File: src/rtl/seg_scan_arbiter_pkg.sv
// Shared types and constants for the seven-segment scan controller.
// The segment table is also consumed by the existing display module.
package seg_pkg;

  typedef enum logic [0:0] {SHOW, BLANK} scan_state_t;

  typedef logic [3:0] digit_t;

  localparam logic [3:0] GROUNDS_RESET = 4'b1110;

  // Segments a..g, bit 6 = a, active-high; indexed by hex value
  localparam logic [6:0] SEG_LUT [16] = '{
    7'b1111110, 7'b0110000, 7'b1101101, 7'b1111001,
    7'b0110011, 7'b1011011, 7'b1011111, 7'b1110000,
    7'b1111111, 7'b1111011, 7'b1110111, 7'b0011111,
    7'b1001110, 7'b0111101, 7'b1001111, 7'b1000111
  };

  function automatic logic [6:0] seg_decode(input digit_t hex);
    return SEG_LUT[hex];
  endfunction

endpackage

File: src/rtl/seg_scan_arbiter_if.sv
// Write-request bundle for the two requesters sharing the digit buffer.
// master = requester side, slave = controller side.
interface seg_scan_arbiter_if;
  import seg_pkg::*;

  logic       req0_valid;
  logic [1:0] req0_digit;
  digit_t     req0_data;
  logic       req0_ready;

  logic       req1_valid;
  logic [1:0] req1_digit;
  digit_t     req1_data;
  logic       req1_ready;

  modport master (
    output req0_valid, req0_digit, req0_data,
    output req1_valid, req1_digit, req1_data,
    input  req0_ready, req1_ready
  );

  modport slave (
    input  req0_valid, req0_digit, req0_data,
    input  req1_valid, req1_digit, req1_data,
    output req0_ready, req1_ready
  );

endinterface

File: src/rtl/seg_scan_arbiter_hex7seg.sv
// Combinational hex to seven-segment decoder (bit 6 = segment a).
module hex7seg
  import seg_pkg::*;
(
  input  digit_t     i_hex,
  output logic [6:0] o_seg
);

  assign o_seg = seg_decode(i_hex);

endmodule

File: src/rtl/seg_scan_arbiter.sv
// 4-digit display controller: round-robin write arbiter, digit buffer and scan FSM.
// Define SEG_BLANK_EN to insert BLANK_CYCLES of all-off between digits.
module seg_scan_arbiter
  import seg_pkg::*;
#(
  parameter int unsigned PRESC_W      = 26,
  parameter int unsigned RATE0_BIT    = 15,
  parameter int unsigned RATE1_BIT    = 19,
  parameter int unsigned RATE2_BIT    = 25,
  parameter int unsigned BLANK_CYCLES = 64
) (
  input  logic                clk,
  input  logic                rst,
  input  logic [1:0]          rate_sel,
  seg_scan_arbiter_if.slave   req,
  output logic [3:0]          grounds,
  output logic [6:0]          display,
  output logic                dp
);

  if (RATE0_BIT >= PRESC_W || RATE1_BIT >= PRESC_W || RATE2_BIT >= PRESC_W) begin : g_bad_rate
    $error("RATEn_BIT must be below PRESC_W");
  end
  if (BLANK_CYCLES < 1) begin : g_bad_blank
    $error("BLANK_CYCLES must be at least 1");
  end

  // Prescaler and tick detection
  logic [PRESC_W-1:0] r_presc;
  logic               r_sel_bit;
  logic               w_sel_bit;
  logic               w_tick;

  always_comb begin
    case (rate_sel)
      2'd1:    w_sel_bit = r_presc[RATE1_BIT];
      2'd2:    w_sel_bit = r_presc[RATE2_BIT];
      default: w_sel_bit = r_presc[RATE0_BIT];
    endcase
  end

  // Comparing against the copy of whichever bit was selected last cycle allows
  // at most one spurious tick when rate_sel changes.
  assign w_tick = w_sel_bit & ~r_sel_bit;

  always_ff @(posedge clk or posedge rst) begin
    if (rst) begin
      r_presc   <= '0;
      r_sel_bit <= 1'b0;
    end else begin
      r_presc   <= r_presc + PRESC_W'(1);
      r_sel_bit <= w_sel_bit;
    end
  end

  // Round-robin arbiter: r_last is the requester granted most recently
  logic r_last;
  logic w_grant0;
  logic w_grant1;

  assign w_grant0       = req.req0_valid & (~req.req1_valid | r_last);
  assign w_grant1       = req.req1_valid & (~req.req0_valid | ~r_last);
  assign req.req0_ready = w_grant0;
  assign req.req1_ready = w_grant1;

  digit_t r_buf [4];

  always_ff @(posedge clk or posedge rst) begin
    if (rst) begin
      r_last <= 1'b1;
      for (int i = 0; i < 4; i++) begin
        r_buf[i] <= '0;
      end
    end else if (w_grant0) begin
      r_last                 <= 1'b0;
      r_buf[req.req0_digit]  <= req.req0_data;
    end else if (w_grant1) begin
      r_last                 <= 1'b1;
      r_buf[req.req1_digit]  <= req.req1_data;
    end
  end

  // Scan FSM
  scan_state_t r_state;
  scan_state_t w_state_nxt;
  logic [1:0]  r_idx;
  logic [1:0]  w_idx_nxt;

`ifdef SEG_BLANK_EN
  localparam int unsigned BLANK_W = (BLANK_CYCLES > 1) ? $clog2(BLANK_CYCLES) : 1;
  logic [BLANK_W-1:0] r_blank_cnt;
  logic [BLANK_W-1:0] w_blank_cnt_nxt;

  always_ff @(posedge clk or posedge rst) begin
    if (rst) begin
      r_blank_cnt <= '0;
    end else begin
      r_blank_cnt <= w_blank_cnt_nxt;
    end
  end
`endif

  always_ff @(posedge clk or posedge rst) begin
    if (rst) begin
      r_state <= SHOW;
      r_idx   <= 2'd0;
    end else begin
      r_state <= w_state_nxt;
      r_idx   <= w_idx_nxt;
    end
  end

  always_comb begin
    w_state_nxt = r_state;
    w_idx_nxt   = r_idx;
`ifdef SEG_BLANK_EN
    w_blank_cnt_nxt = r_blank_cnt;
`endif
    grounds = ~(4'b0001 << r_idx);
    case (r_state)
      SHOW: begin
        if (w_tick) begin
`ifdef SEG_BLANK_EN
          w_state_nxt     = BLANK;
          w_blank_cnt_nxt = BLANK_W'(BLANK_CYCLES - 1);
`else
          w_idx_nxt = r_idx + 2'd1;
`endif
        end
      end
`ifdef SEG_BLANK_EN
      BLANK: begin
        grounds = 4'b1111;
        if (r_blank_cnt == '0) begin
          w_idx_nxt   = r_idx + 2'd1;
          w_state_nxt = SHOW;
        end else begin
          w_blank_cnt_nxt = r_blank_cnt - BLANK_W'(1);
        end
      end
`endif
      default: w_state_nxt = SHOW;
    endcase
  end

  hex7seg u_hex7seg (
    .i_hex (r_buf[r_idx]),
    .o_seg (display)
  );

  assign dp = 1'b0;

endmodule

File: src/flat_wrapper.sv
// flat-port wrapper written by rule: the top's interface ports become plain ports
module seg_scan_arbiter_flat import seg_pkg::*;
#(
  parameter int unsigned PRESC_W      = 26,
  parameter int unsigned RATE0_BIT    = 15,
  parameter int unsigned RATE1_BIT    = 19,
  parameter int unsigned RATE2_BIT    = 25,
  parameter int unsigned BLANK_CYCLES = 64
)
  (clk, rst, rate_sel, grounds, display, dp, req_req0_valid, req_req0_digit, req_req0_data, req_req1_valid, req_req1_digit, req_req1_data, req_req0_ready, req_req1_ready);
  seg_scan_arbiter_if req_i ();
  input  logic clk;
  input  logic rst;
  input  logic [1:0] rate_sel;
  output logic [3:0] grounds;
  output logic [6:0] display;
  output logic dp;
  input wire logic [$bits(req_i.req0_valid)-1:0] req_req0_valid;
  input wire logic [$bits(req_i.req0_digit)-1:0] req_req0_digit;
  input wire logic [$bits(req_i.req0_data)-1:0] req_req0_data;
  input wire logic [$bits(req_i.req1_valid)-1:0] req_req1_valid;
  input wire logic [$bits(req_i.req1_digit)-1:0] req_req1_digit;
  input wire logic [$bits(req_i.req1_data)-1:0] req_req1_data;
  output wire logic [$bits(req_i.req0_ready)-1:0] req_req0_ready;
  output wire logic [$bits(req_i.req1_ready)-1:0] req_req1_ready;
  assign req_i.req0_valid = req_req0_valid;
  assign req_i.req0_digit = req_req0_digit;
  assign req_i.req0_data = req_req0_data;
  assign req_i.req1_valid = req_req1_valid;
  assign req_i.req1_digit = req_req1_digit;
  assign req_i.req1_data = req_req1_data;
  assign req_req0_ready = req_i.req0_ready;
  assign req_req1_ready = req_i.req1_ready;
  seg_scan_arbiter #(.PRESC_W(PRESC_W), .RATE0_BIT(RATE0_BIT), .RATE1_BIT(RATE1_BIT), .RATE2_BIT(RATE2_BIT), .BLANK_CYCLES(BLANK_CYCLES)) u_core (.clk(clk), .rst(rst), .rate_sel(rate_sel), .req(req_i), .grounds(grounds), .display(display), .dp(dp));
endmodule
File: config.mk
export PLATFORM = ihp-sg13g2
export DESIGN_NAME = seg_scan_arbiter_flat
export DESIGN_NICKNAME = d
export VERILOG_FILES = /design/src/rtl/seg_scan_arbiter_pkg.sv /design/src/rtl/seg_scan_arbiter_if.sv /design/src/rtl/seg_scan_arbiter_hex7seg.sv /design/src/rtl/seg_scan_arbiter.sv /design/src/flat_wrapper.sv
export SDC_FILE = /design/constraint.sdc
export NUM_CORES = 1
export LEC_CHECK = 0
export BUFFER_PORTS_ARGS = -buffer_cell sg13g2_buf_2
export CORE_UTILIZATION = 59
export CTS_CLUSTER_SIZE = 6
export DETAILED_ROUTE_END_ITERATION = 7
export GPL_TIMING_DRIVEN = 0
export PLACE_DENSITY = 0.85
export SLEW_MARGIN = 10
export SYNTH_ARGS = -nofsm -noshare
export SYNTH_HDL_FRONTEND = slang
export SYNTH_HIERARCHICAL = 1
export SYNTH_SLANG_ARGS = --single-unit
File: constraint.sdc
create_clock -name clk -period 2.5 [get_ports clk]
set_clock_uncertainty 0.15 [all_clocks]
set_input_delay 0.125 -clock clk [delete_from_list [all_inputs] [get_ports clk]]
set_output_delay 0.125 -clock clk [all_outputs]
set_load 0.02 [all_outputs]
After elaboration in Yosys (flattened, before gate mapping):

Memories as Yosys holds them, arrays and structs flattened.
Cells that the tools add are included.

* add/subtract/negate cells: 2
* magnitude comparators: 6
* equality and inequality tests: 2
* shift-type cells: 1
* multiplexer cells: 16
* bitwise operators: 14
* reduce and logical (&&, ||, !) cells: 3

Operators with widths (number)
* $bwmux 16: 2
* $mux 16: 2
* $add 26x1->26 const B: 1
* $demux 4 s2: 2
* $mux 4: 4
* $mux 7: 2
* $ge 3x3->1 const B: 3
* $not 2->3: 3
* $bmux 4 s2: 1
* $lt 3x1->1 const B: 2
* $ge 5x5->1 const B: 1
* $not 4->5: 1
* $not 1->1: 4
* $not 4->4: 1
* $shl 1x2->4 const A: 1
* $and 1x1->1: 3
* $add 2x1->2 const B: 1
* $eq 2x1->1 const B: 1
* $eq 2x2->1 const B: 1
* $logic_and 1x1->1: 2
* $mux 1: 2
* $or 1x1->1: 2
* $pmux 1 s2: 1
* $reduce_bool 2->1: 1

* register bits: 46
* ROM bits: 112
* output and inout bits: 14
* word-level logic and storage cells: 53
* memories kept: 1

Memory list
* (name not given): words 16, bits a word 7, rd ports 1, clocked after memory_dff 0, write ports 0, line seg_scan_arbiter_pkg.sv:20 `return SEG_LUT[hex];`

Depth between registers and ports, before layout:

Gate-level depths: netlist of run 1.

* depth after elaboration: 8
* gate-level depth with buffers: 6

By module:

The synthesis of run 1 kept the hierarchy.

By module, submodules not included
* seg_scan_arbiter: instances 1, cells an instance 203, area each 3943.9 um2, sequential area each 2253.5 um2
* hex7seg: instances 1, cells an instance 30, area each 308.4 um2, sequential area each 0.0 um2

Worst setup path after synthesis of run 1:

OpenSTA, ideal clock, no wires.

* path type: register to output
* start: reg u_core.r_idx[1]
* end: out display[5]
* data arrival time: 1.180 ns
* setup slack: 1.045 ns
* stages on the path, launching flop included: 6
* path buffers: 1
* cell sequence: dfrbpq_1 buf_1 mux4_1 nor2b_2 a21o_1 a221oi_1

* longest elaborated chain between the ends: 8

Ends and longest elaborated chain
* from (decl): line seg_scan_arbiter.sv:86 `logic [1:0] r_idx;`
* from (signal assigned): line seg_scan_arbiter.sv:109 `r_idx <= w_idx_nxt;`
* $not 2->3 (not written as such): line seg_scan_arbiter.sv:147 `.i_hex (r_buf[r_idx]),`
* $bmux 4 s2: line seg_scan_arbiter.sv:147
* $mux 4 (not written as such) (2 in a row): line seg_scan_arbiter.sv:147
* $not 4->5 (not written as such): line seg_scan_arbiter_pkg.sv:20
* $mem_v2 16x7
* $mux 7 (not written as such) (2 in a row): line seg_scan_arbiter_pkg.sv:20
* to (decl): line flat_wrapper.sv:16 `output logic [6:0] display;`

Every way passes these cells. The select of a mux whose other input is x is not followed.

Worst setup path in the final report of run 1:

Same ends and word-level chain as after synthesis.

==> qor.yml, run 1 <==
yosys:
  synth_seq_cells: 46
  ys_warn_count: 5
  synthFlopType: "dfrbpq_1"
  synth_top_area_frac: 0.5300
  synth_area_leader_cell: "dfrbpq_1"
  synthCells: 233
  synth_nets: 251
  synth_area_leaders: "dfrbpq_1 53%, xnor2_1 6.8%, a22oi_1 4.8%, o21ai_1 4.1%, mux4_1 3.6%"
  syn_area_sq_um: 4253
  synth_cell_type_count: 31
  syn_avg_cell_area_sq_um: 18.25
  ys_seq_area_frac: 0.5300
critical_path:
  reg2reg_from: "u_core/r_presc[0]"
  endpoint_kind: "output pin"
  required_ps: 2230
  startpoint_type: "register"
  worstPathArrival_ps: 1700
  rrSetupSlack_ps: 710
  timing.rr.end: "u_core/r_presc[24]"
  ff2ff_path_depth: 6
  worst-path-max-fanout: 8
  crit_type: "reg2out"
clocking:
  clock_latency_ps: 230
  cts_buffers: 9
  htreeDepth: 3
  clk_pin_slew_ps: 40
  cts-root-buf: "buf_4"
  cts_tree: "built"
  cts.sinks: 46
  clockBufferDepth: 2
  cts_setup_buffers: 0
finish:
  multi_input_area_sq_um: 1773
  fillers: 302
  final_common_cell: "dfrbpq_1"
  layout.cells.non_filler: 298
  nets: 316
  final-seq-area_sq_um: 2253
  utilization: 0.7045
  layout_common_cells: "46 x dfrbpq_1, 31 x buf_2, 28 x inv_1, 20 x xnor2_1"
  layout-drive-gt1-share: 0.1577
  area_growth_pct: 16.38
  antenna_cells: 0
floorplanning:
  ioPinCount: 32
  die_h_microns: 119.9
  floorplan.die_area_sq_um: 14380
  nWellTaps: 0
  rows: 22
  start_util: 0.6054
  core-area_sq_um: 7025
  die_w_microns: 119.9
min_path:
  worstHoldStart: "req_req1_valid"
  hp-class: "in2reg"
  holdPathEnd: "u_core/r_last"
  hold_depth: 3
timing:
  fin_crit_sh: 0.7907
  max_freq_mhz: 505.9
  slew_violations: 0
  setup_viol: 0
  slew_headroom: 0.8089
  rsz0062_at_grt: "false"
  setup_tns_ps: 0
  tightest_slew_ps: 479.2
  hold_viol: 0
  drv_fanout: 0
  post-route-min-period_ps: 1977
route:
  highest_layer: "Metal4"
  vias: 2013
  metal4_length_microns: 814
  drc: 0
  wl_per_cell_microns: 27.45
  drtIter0Drc: 82
  ant_nets: 0
  dr_wl_metal3_mm: 3.212
  vias_per_cell: 6.755
  wl_metal2_mm: 4.154
  wirelength_mm: 8.181
  firstDrtPassIters: 4
placed_design:
  io_buffer_count: 30
  hpwl_mm: 5.547
  gp_congestion: 0.4811
  dp.cells: 275
power:
  p_leak_nw: 163.1
  p_per_area_nw_per_um2: 344.8
  ir_drop_uv: 1361
global_routing:
  grt_pass1_wl_mm: 12.87
  antenna_found_initial: 0
  grt_max_degree: 9
  track_usage: 0.08203
  overflow: 0
  grt_pass1_vias: 1956
run_status:
  status: "completed"
job:
  maxCapViolCount: 0
## critical path, stage by stage (launching register included)
cell and delay (ps):
dfrbpq_1 170, buf_1 90, buf_1 230, mux4_1 340, buf_8 100, buf_1 140
a21o_1 140, a221oi_1 120, buf_2 130
## sequential cells by signal, summed over array words and instances, names as in the netlist
| signal | flops |
|---|---|
| u_core/r_buf | 16 |
| u_core/r_idx | 2 |
| u_core/r_last | 1 |
| u_core/r_presc | 26 |
| u_core/r_sel_bit | 1 |
## layer usage
layer	global-route usage	vias up
Metal1	-	985
Metal2	0.2270	911
Metal3	0.1111	117
Metal4	0.005324	0
Metal5	0	-
## synthesized netlist by cell type, types with 2 or more instances
| cell type | n |
|---|---|
| xor2_1 | 7 |
| a22oi_1 | 19 |
| and2_1 | 5 |
| dfrbpq_1 | 46 |
| buf_8 | 2 |
| or2_1 | 5 |
| and4_1 | 6 |
| nor2b_1 | 6 |
| buf_1 | 3 |
| o21ai_1 | 19 |
| nand2_1 | 11 |
| nand4_1 | 6 |
| a21o_1 | 2 |
| inv_1 | 26 |
| nand3_1 | 10 |
| xnor2_1 | 20 |
| a221oi_1 | 3 |
| mux4_1 | 4 |
| nand2b_1 | 7 |
| nor3_1 | 2 |
| a21oi_1 | 4 |
| nor2_1 | 7 |
| nor4_1 | 5 |
## final cells by class
class | count | share of cell area
sequential | 46 | 0.4553
multi-input combinational | 154 | 0.3581
timing repair buffer | 54 | 0.1122
inverter | 26 | 0.02859
clock buffer | 9 | 0.02639
buffer | 6 | 0.01576
clock inverter | 2 | 0.002199
tie | 1 | 0.001466
## through the flow
| step | total power [mW] | cell area [sq um] | hold WS [ps] | worst slack [ps] |
|---|---|---|---|---|
| 3_5_place_dp | 1.404 | 4612 | 123.1 | 756.6 |
| 2_1_floorplan | 1.300 | 4253 | 103.7 | 1045 |
| 3_3_place_gp | 1.388 | 4525 | 119.1 | 896.5 |
| 4_1_cts | 1.700 | 4950 | 20.14 | 497.8 |
| 6_report | 1.707 | 4950 | 30.63 | 523.2 |
| 5_1_grt | 1.766 | 4950 | 24.75 | 385.7 |
## cells by family after synthesis
group           count (synthesis)  synth area share
compound gates                 47            0.1138
xor+xnor                       27           0.09217
buf+inv                        32           0.05163
flops                          46            0.5300
mux                             4           0.03584
other cells                     1          0.001707
simple gates                   76            0.1749
## worst max-delay path by stage
stage,endpoint,start,slack [ps],cells after the start
after floorplan,display[5],u_core/r_idx[1],1050,5
after global placement,u_core/r_presc[16],rst,900,2
after detailed placement,u_core/r_presc[24],u_core/r_presc[0],760,6
after CTS,display[5],u_core/r_idx[1],500,8
after global routing,display[3],u_core/r_idx[1],390,9
final,display[5],u_core/r_idx[1],520,8
## report_power, final
| group | internal (mW) | switching [mW] | total [mW] |
|---|---|---|---|
| Sequential | 1.06 | 0.0243 | 1.09 |
| Combinational | 0.146 | 0.185 | 0.331 |
| Clock | 0.135 | 0.155 | 0.290 |
## what timing repair did
| action | in CTS | in global routing |
|---|---|---|
| resized for setup | 0 | 0 |
| hold buffers | 12 | 0 |
| endpoints found under the hold margin | 16 | 0 |
No activity file was read; power rests on OpenSTA's default activity.
==> run 2, diff against run 1 <==
- CORE_UTILIZATION: 59 -> 52
- PLACE_DENSITY: 0.85 -> 0.8
- clock period: 2.5 -> 1.65 ns (I/O delays scaled with it)
==> run 2 against run 1 <==
Net effect: count of clock-buffer cells in the layout did not move; largest power group unchanged; core utilization fell by 4.7 points; via count fell by 4.3%; die area rose by 9.4%; final area rose by 3.6%; largest cell class unchanged.
==> qor.yml, run 2 (same netlist as run 1, synthesis figures left out) <==
run_status:
  status: "completed"
timing:
  setup_viol: 0  # unchanged
  post-route-min-period_ps: 1572
  slew_headroom: 0.8033  # -0.005610
  tightest_slew_ps: 493.3  # +14.06 ps
  hold_viol: 0  # unchanged
  max_freq_mhz: 636.2
  rsz0062_at_grt: "true"
  hold_slack_ps: 38.80  # +8.168 ps
  setup_tns_ps: 0  # unchanged
  slew_violations: 0  # unchanged
  fin_crit_sh: 0.9526
  drv_fanout: 0  # unchanged
route:
  ant_nets: 0  # unchanged
  vias: 1927  # -4.3%
  highest_layer: "Metal4"
  drtIter0Drc: 121  # +48%
  wl_metal2_mm: 4.012  # -3.4%
  wirelength_mm: 7.389  # -9.7%
  dr_wl_metal3_mm: 2.995  # -6.8%
  vias_per_cell: 6.216  # -8.0%
  wl_per_cell_microns: 23.84  # -13%
  drc: 0  # unchanged
  metal4_length_microns: 381  # -53%
  firstDrtPassIters: 4  # unchanged
power:
  comb_power_share: 0.203  # +0.009
  switchingPower_uw: 539.9  # +48%
  ir_drop_uv: 2713  # +99%
  clockPowerShare: 0.167  # -0.003
  p_leak_nw: 201.8  # +24%
  p_seq_frac: 0.630  # -0.006
  p_per_area_nw_per_um2: 508.3  # +47%
  p_sw_frac: 0.2070  # -0.006416
  internal-power_mw: 2.067  # +54%
clocking:
  clock_latency_ps: 230  # about the same
  htreeDepth: 3  # unchanged
  clockBufferDepth: 2  # unchanged
  cts-root-buf: "buf_4"
  cts.sinks: 46  # unchanged
  cts_buffers: 9  # unchanged
  clk_pin_slew_ps: 40  # about the same
  cts_tree: "built"
critical_path:
  worst-path-max-fanout: 5  # -3
  worstPathArrival_ps: 1520  # -180 ps
  reg2reg_from: "u_core/r_last"
  required_ps: 1600  # -630 ps
  ff2ff_path_depth: 5  # -1
  crit_end: "u_core/r_buf[8]"
  endpoint_kind: "register"
  rrSetupSlack_ps: 80  # -630 ps
  crit_path_start: "u_core/r_last"
  crit_type: "reg2reg"
  timing.rr.end: "u_core/r_buf[8]"
  startpoint_type: "register"
min_path:
  hp-class: "in2async"
finish:
  nets: 328  # +3.8%
  layout_common_cells: "44 x dfrbpq_1, 33 x buf_2, 28 x inv_1, 20 x xnor2_1, 20 x buf_1"
  largest_reg_flops: 26  # unchanged
  layout-drive-gt1-share: 0.1871  # +0.02938
  reg.largest.list: "u_core/r_presc: 26 flops, u_core/r_buf: 16 flops, u_core/r_idx: 2 flops"
  antenna_cells: 0  # unchanged
  largest-register: "u_core/r_presc"
  area_growth_pct: 20.61
  final_common_cell: "dfrbpq_1"
global_routing:
  grt_pass1_vias: 1990  # +1.7%
  overflow: 0  # unchanged
  grt_pass1_wl_mm: 11.98  # -6.9%
  track_usage: 0.06818  # -0.01385
  antenna_found_initial: 0  # unchanged
  grt_max_degree: 9  # unchanged
placed_design:
  gp_congestion: 0.4794  # -0.35%
  hpwl_mm: 5.428  # -2.1%
  io_buffer_count: 30  # unchanged
floorplanning:
  ioPinCount: 32  # unchanged
  start_util: 0.5450  # -0.06038
  die_w_microns: 125.4  # +4.6%
  die_h_microns: 125.4  # +4.6%
  rows: 23  # +4.5%
  nWellTaps: 0  # unchanged
  floorplan.die_area_sq_um: 15730  # +9.4%
  core-area_sq_um: 7804  # +11%
job:
  maxCapViolCount: 0  # unchanged
## run 2: routing by layer
metal   vias to the layer above  global-route usage
Metal1                     1012                   -
Metal2                      860              0.1893
Metal3                       55             0.09415
Metal4                        0            0.001818
Metal5                        -                   0
## run 2: power groups by stage
stage                     clock network (mW)  registers (mW)  logic [mW]
after global placement                     0            1.65       0.448
after floorplan                            0            1.65       0.322
after global routing                   0.484            1.65       0.584
after CTS                              0.442            1.64       0.516
after detailed placement                   0            1.66       0.471
final                                  0.436            1.64       0.530
## run 2: layout make-up
class / instances / area, sq um
clock inverters: 2 / 10.89
fillers: 366 / 2674
multi-input cells: 154 / 1800
tie cells: 1 / 7.258
clock buffers: 9 / 130.6
repair buffers: 68 / 718.5
plain buffers: 4 / 63.50
inverters: 26 / 141.5
flip-flops and latches: 46 / 2257
## run 2: how the worst min path moves through the flow
stage | start | to | slack [ps] | cells after the start
2_1_floorplan | req_req0_data[0] | u_core/r_buf[0] | 60 | 2
3_3_place_gp | u_core/r_presc[11] | u_core/r_presc[11] | 120 | 1
3_5_place_dp | u_core/r_presc[5] | u_core/r_presc[5] | 120 | 1
4_1_cts | rst | u_core/r_presc[3] | 30 | 3
5_1_grt | req_req1_digit[1] | u_core/r_buf[11] | 30 | 4
6_report | rst | u_core/r_presc[3] | 40 | 3
## run 2: worst max-delay path, cell delays in order (launching register included)
cell and delay (ps):
dfrbpq_1 200, and2_1 100, nor4_1 390, a22oi_1 130
dlygate4sd3_1 420, o21ai_1 40
## run 2: per-stage QoR
stage	instances	area, sq um	setup slack (ps)	power (mW)	util
floorplan	233	4253	237.6	1.970	-
finish	310	5129	78.26	2.607	0.6573
CTS	305	5060	1.889	2.596	0.6485
global placement	263	4525	85.61	2.103	0.5799
global route	310	5129	-7.450	2.716	0.6573
detailed placement	275	4612	-116.9	2.128	0.5910
## run 2: repair_timing
| item | in CTS | in global routing |
|---|---|---|
| hold endpoints to repair | 17 | 0 |
| setup buffers | 5 | 7 |
| gates resized for setup | 8 | 6 |
| pin swaps | 3 | 2 |
| setup endpoints to repair | 15 | 10 |
| hold buffers | 14 | 0 |
==> run 3, diff against run 2 <==
- CORE_UTILIZATION: 52 -> 25
- PLACE_DENSITY: 0.8 -> 0.45
==> run 3 against run 2 <==
Net effect: setup slack better by 0.59 ps; non-clock buffer count up 7; worst hold slack better by 14 ps; first-iteration DRC count down 15%; fmax about the same; count of clock-buffer cells in the layout unchanged; via count down 0.57%; critical endpoint is now display[5]; largest cell class unchanged; highest routed layer unchanged.
==> qor.yml, run 3 (same netlist as run 1, synthesis figures left out) <==
run_status:
  status: "completed"
floorplanning:
  core-area_sq_um: 16720  # +110%
  nWellTaps: 0  # unchanged
  ioPinCount: 32  # unchanged
  die_h_microns: 165.4  # +32%
  rows: 34  # +48%
  start_util: 0.2544  # -0.2906
  die_w_microns: 165.4  # +32%
  floorplan.die_area_sq_um: 27370  # +74%
finish:
  nets: 335  # +2.1%
  layout-drive-gt1-share: 0.1703  # -0.01675
  antenna_cells: 0  # unchanged
  reg.largest.list: "u_core/r_presc: 26 flops, u_core/r_buf: 16 flops, u_core/r_idx: 2 flops"
  largest_reg_flops: 26  # unchanged
  layout.cells.non_filler: 317  # +2.3%
  largest-register: "u_core/r_presc"
  area_growth_pct: 21.59
  final_common_cell: "dfrbpq_1"
  layout_common_cells: "44 x dfrbpq_1, 32 x buf_2, 28 x inv_1, 28 x buf_1, 20 x xnor2_1"
timing:
  tightest_slew_ps: 530.0  # +36.67 ps
  hold_viol: 0  # unchanged
  rsz0062_at_grt: "true"
  setup_viol: 0  # unchanged
  max_freq_mhz: 636.5  # about the same
  fin_crit_sh: 0.9522  # about the same
  slew_headroom: 0.7886  # -0.01463
  post-route-min-period_ps: 1571  # -0.5934 ps
  slew_violations: 0  # unchanged
  drv_fanout: 0  # unchanged
clocking:
  cts-root-buf: "buf_4"
  cts_buffers: 9  # unchanged
  clock_latency_ps: 230  # about the same
  cts.sinks: 46  # unchanged
  clk_pin_slew_ps: 40  # about the same
  cts_tree: "built"
  clockBufferDepth: 2  # unchanged
  htreeDepth: 3  # unchanged
critical_path:
  reg2reg_from: "u_core/r_last"
  worst-path-max-fanout: 7  # +2
  crit_type: "reg2out"
  startpoint_type: "register"
  crit_path_start: "u_core/r_idx[1]"
  required_ps: 1420  # -180 ps
  endpoint_kind: "output pin"
  worstPathArrival_ps: 1340  # -180 ps
  rrSetupSlack_ps: 100  # +20 ps
route:
  vias_per_cell: 6.044  # -2.8%
  drtIter0Drc: 103  # -15%
  wirelength_mm: 7.992  # +8.2%
  drc: 0  # unchanged
  firstDrtPassIters: 3  # -1
  wl_per_cell_microns: 25.21  # +5.8%
  vias: 1916  # -0.57%
  ant_nets: 0  # unchanged
min_path:
  worstHoldStart: "req_req1_digit[0]"
  hp-class: "in2reg"
placed_design:
  dp.cells: 276  # +0.36%
  gp_congestion: 0.4784  # -0.21%
  io_buffer_count: 30  # unchanged
  hpwl_mm: 5.743  # +5.8%
global_routing:
  grt_pass1_wl_mm: 12.22  # +2.0%
  overflow: 0  # unchanged
  track_usage: 0.04051  # -0.02766
  grt_max_degree: 9  # unchanged
  antenna_found_initial: 0  # unchanged
  grt_pass1_vias: 1990  # unchanged
power:
  p_leak_nw: 743.0  # +270%
  ir_drop_uv: 6622  # +140%
  internal-power_mw: 2.076  # +0.42%
  switchingPower_uw: 555.9  # +3.0%
  p_seq_frac: 0.623  # -0.007
  p_per_area_nw_per_um2: 509.1  # +0.15%
  power_mw: 2.633  # +0.97%
  clockPowerShare: 0.170  # +0.003
  p_sw_frac: 0.2112  # +0.004106
  comb_power_share: 0.207  # +0.004
job:
  maxCapViolCount: 0  # unchanged
-- run 3: cell count changes in the layout (fill, tap and decap cells not counted), sizes merged --
cell	before	now
buf	67	74
-- run 3: worst paths after layout --
kind,end,cells past startpoint
hold reg to reg,u_core/r_presc[5],1
max in group asynchronous,u_core/r_buf[8],4
setup / recovery,display[5],6
hold / removal,u_core/r_buf[15],4
min in group asynchronous,u_core/r_last,3
setup reg to reg,u_core/r_buf[13],5
-- run 3: area by class of cell --
| type | count | area, sq um |
|---|---|---|
| Buffer | 4 | 63.50 |
| Clock buffer | 9 | 130.6 |
| Clock inverter | 2 | 10.89 |
| Fill cell | 1130 | 11550 |
| Inverter | 26 | 141.5 |
| Multi-Input combinational cell | 154 | 1784 |
| Sequential cell | 46 | 2257 |
| Tie cell | 1 | 7.258 |
| Timing Repair Buffer | 75 | 776.6 |
-- run 3: power by group through the flow --
stage	logic, mW	registers [mW]	clock network (mW)
2_1_floorplan	0.322	1.65	0
3_3_place_gp	0.464	1.66	0
3_5_place_dp	0.472	1.66	0
4_1_cts	0.504	1.64	0.470
5_1_grt	0.595	1.64	0.511
6_report	0.545	1.64	0.447
-- run 3: through the flow --
step             util  setup TNS (ps)  setup slack, ps  cell area (sq um)  hold WS, ps
2_1_floorplan       -               0            237.6               4253        61.23
5_1_grt        0.3093          -60.55           -31.17               5171        30.67
3_3_place_gp   0.2707           -1236           -32.09               4525        120.4
6_report       0.3093               0            78.86               5171        52.48
3_5_place_dp   0.2763          -985.2           -131.2               4619        119.9
4_1_cts        0.3005               0            2.756               5024        50.07
-- run 3: critical path, cell delays in order, from the launching register on --
cell,delay (ps)
dfrbpq_2,200
buf_8,80
mux4_1,300
nor2b_2,140
a21o_1,110
a221oi_1,150
buf_2,140
-- run 3: layer usage --
metal / share of wire / wire [microns] / vias to the layer above / track usage
Metal3: 0.45 / 3569 / 12 / 0.06432
Metal2: 0.55 / 4386 / 876 / 0.1017
Metal4: 0.0045 / 36 / 0 / 0
Metal1: - / - / 1028 / -
Metal5: 0 / 0 / - / 0
-- run 3: timing repair --
action | CTS | global route
endpoints found under the setup margin | 15 | 13
pin swaps | 1 | 4
hold buffers | 14 | 0
setup buffers | 1 | 17
hold endpoints to repair | 17 | 0
resized for setup | 9 | 3
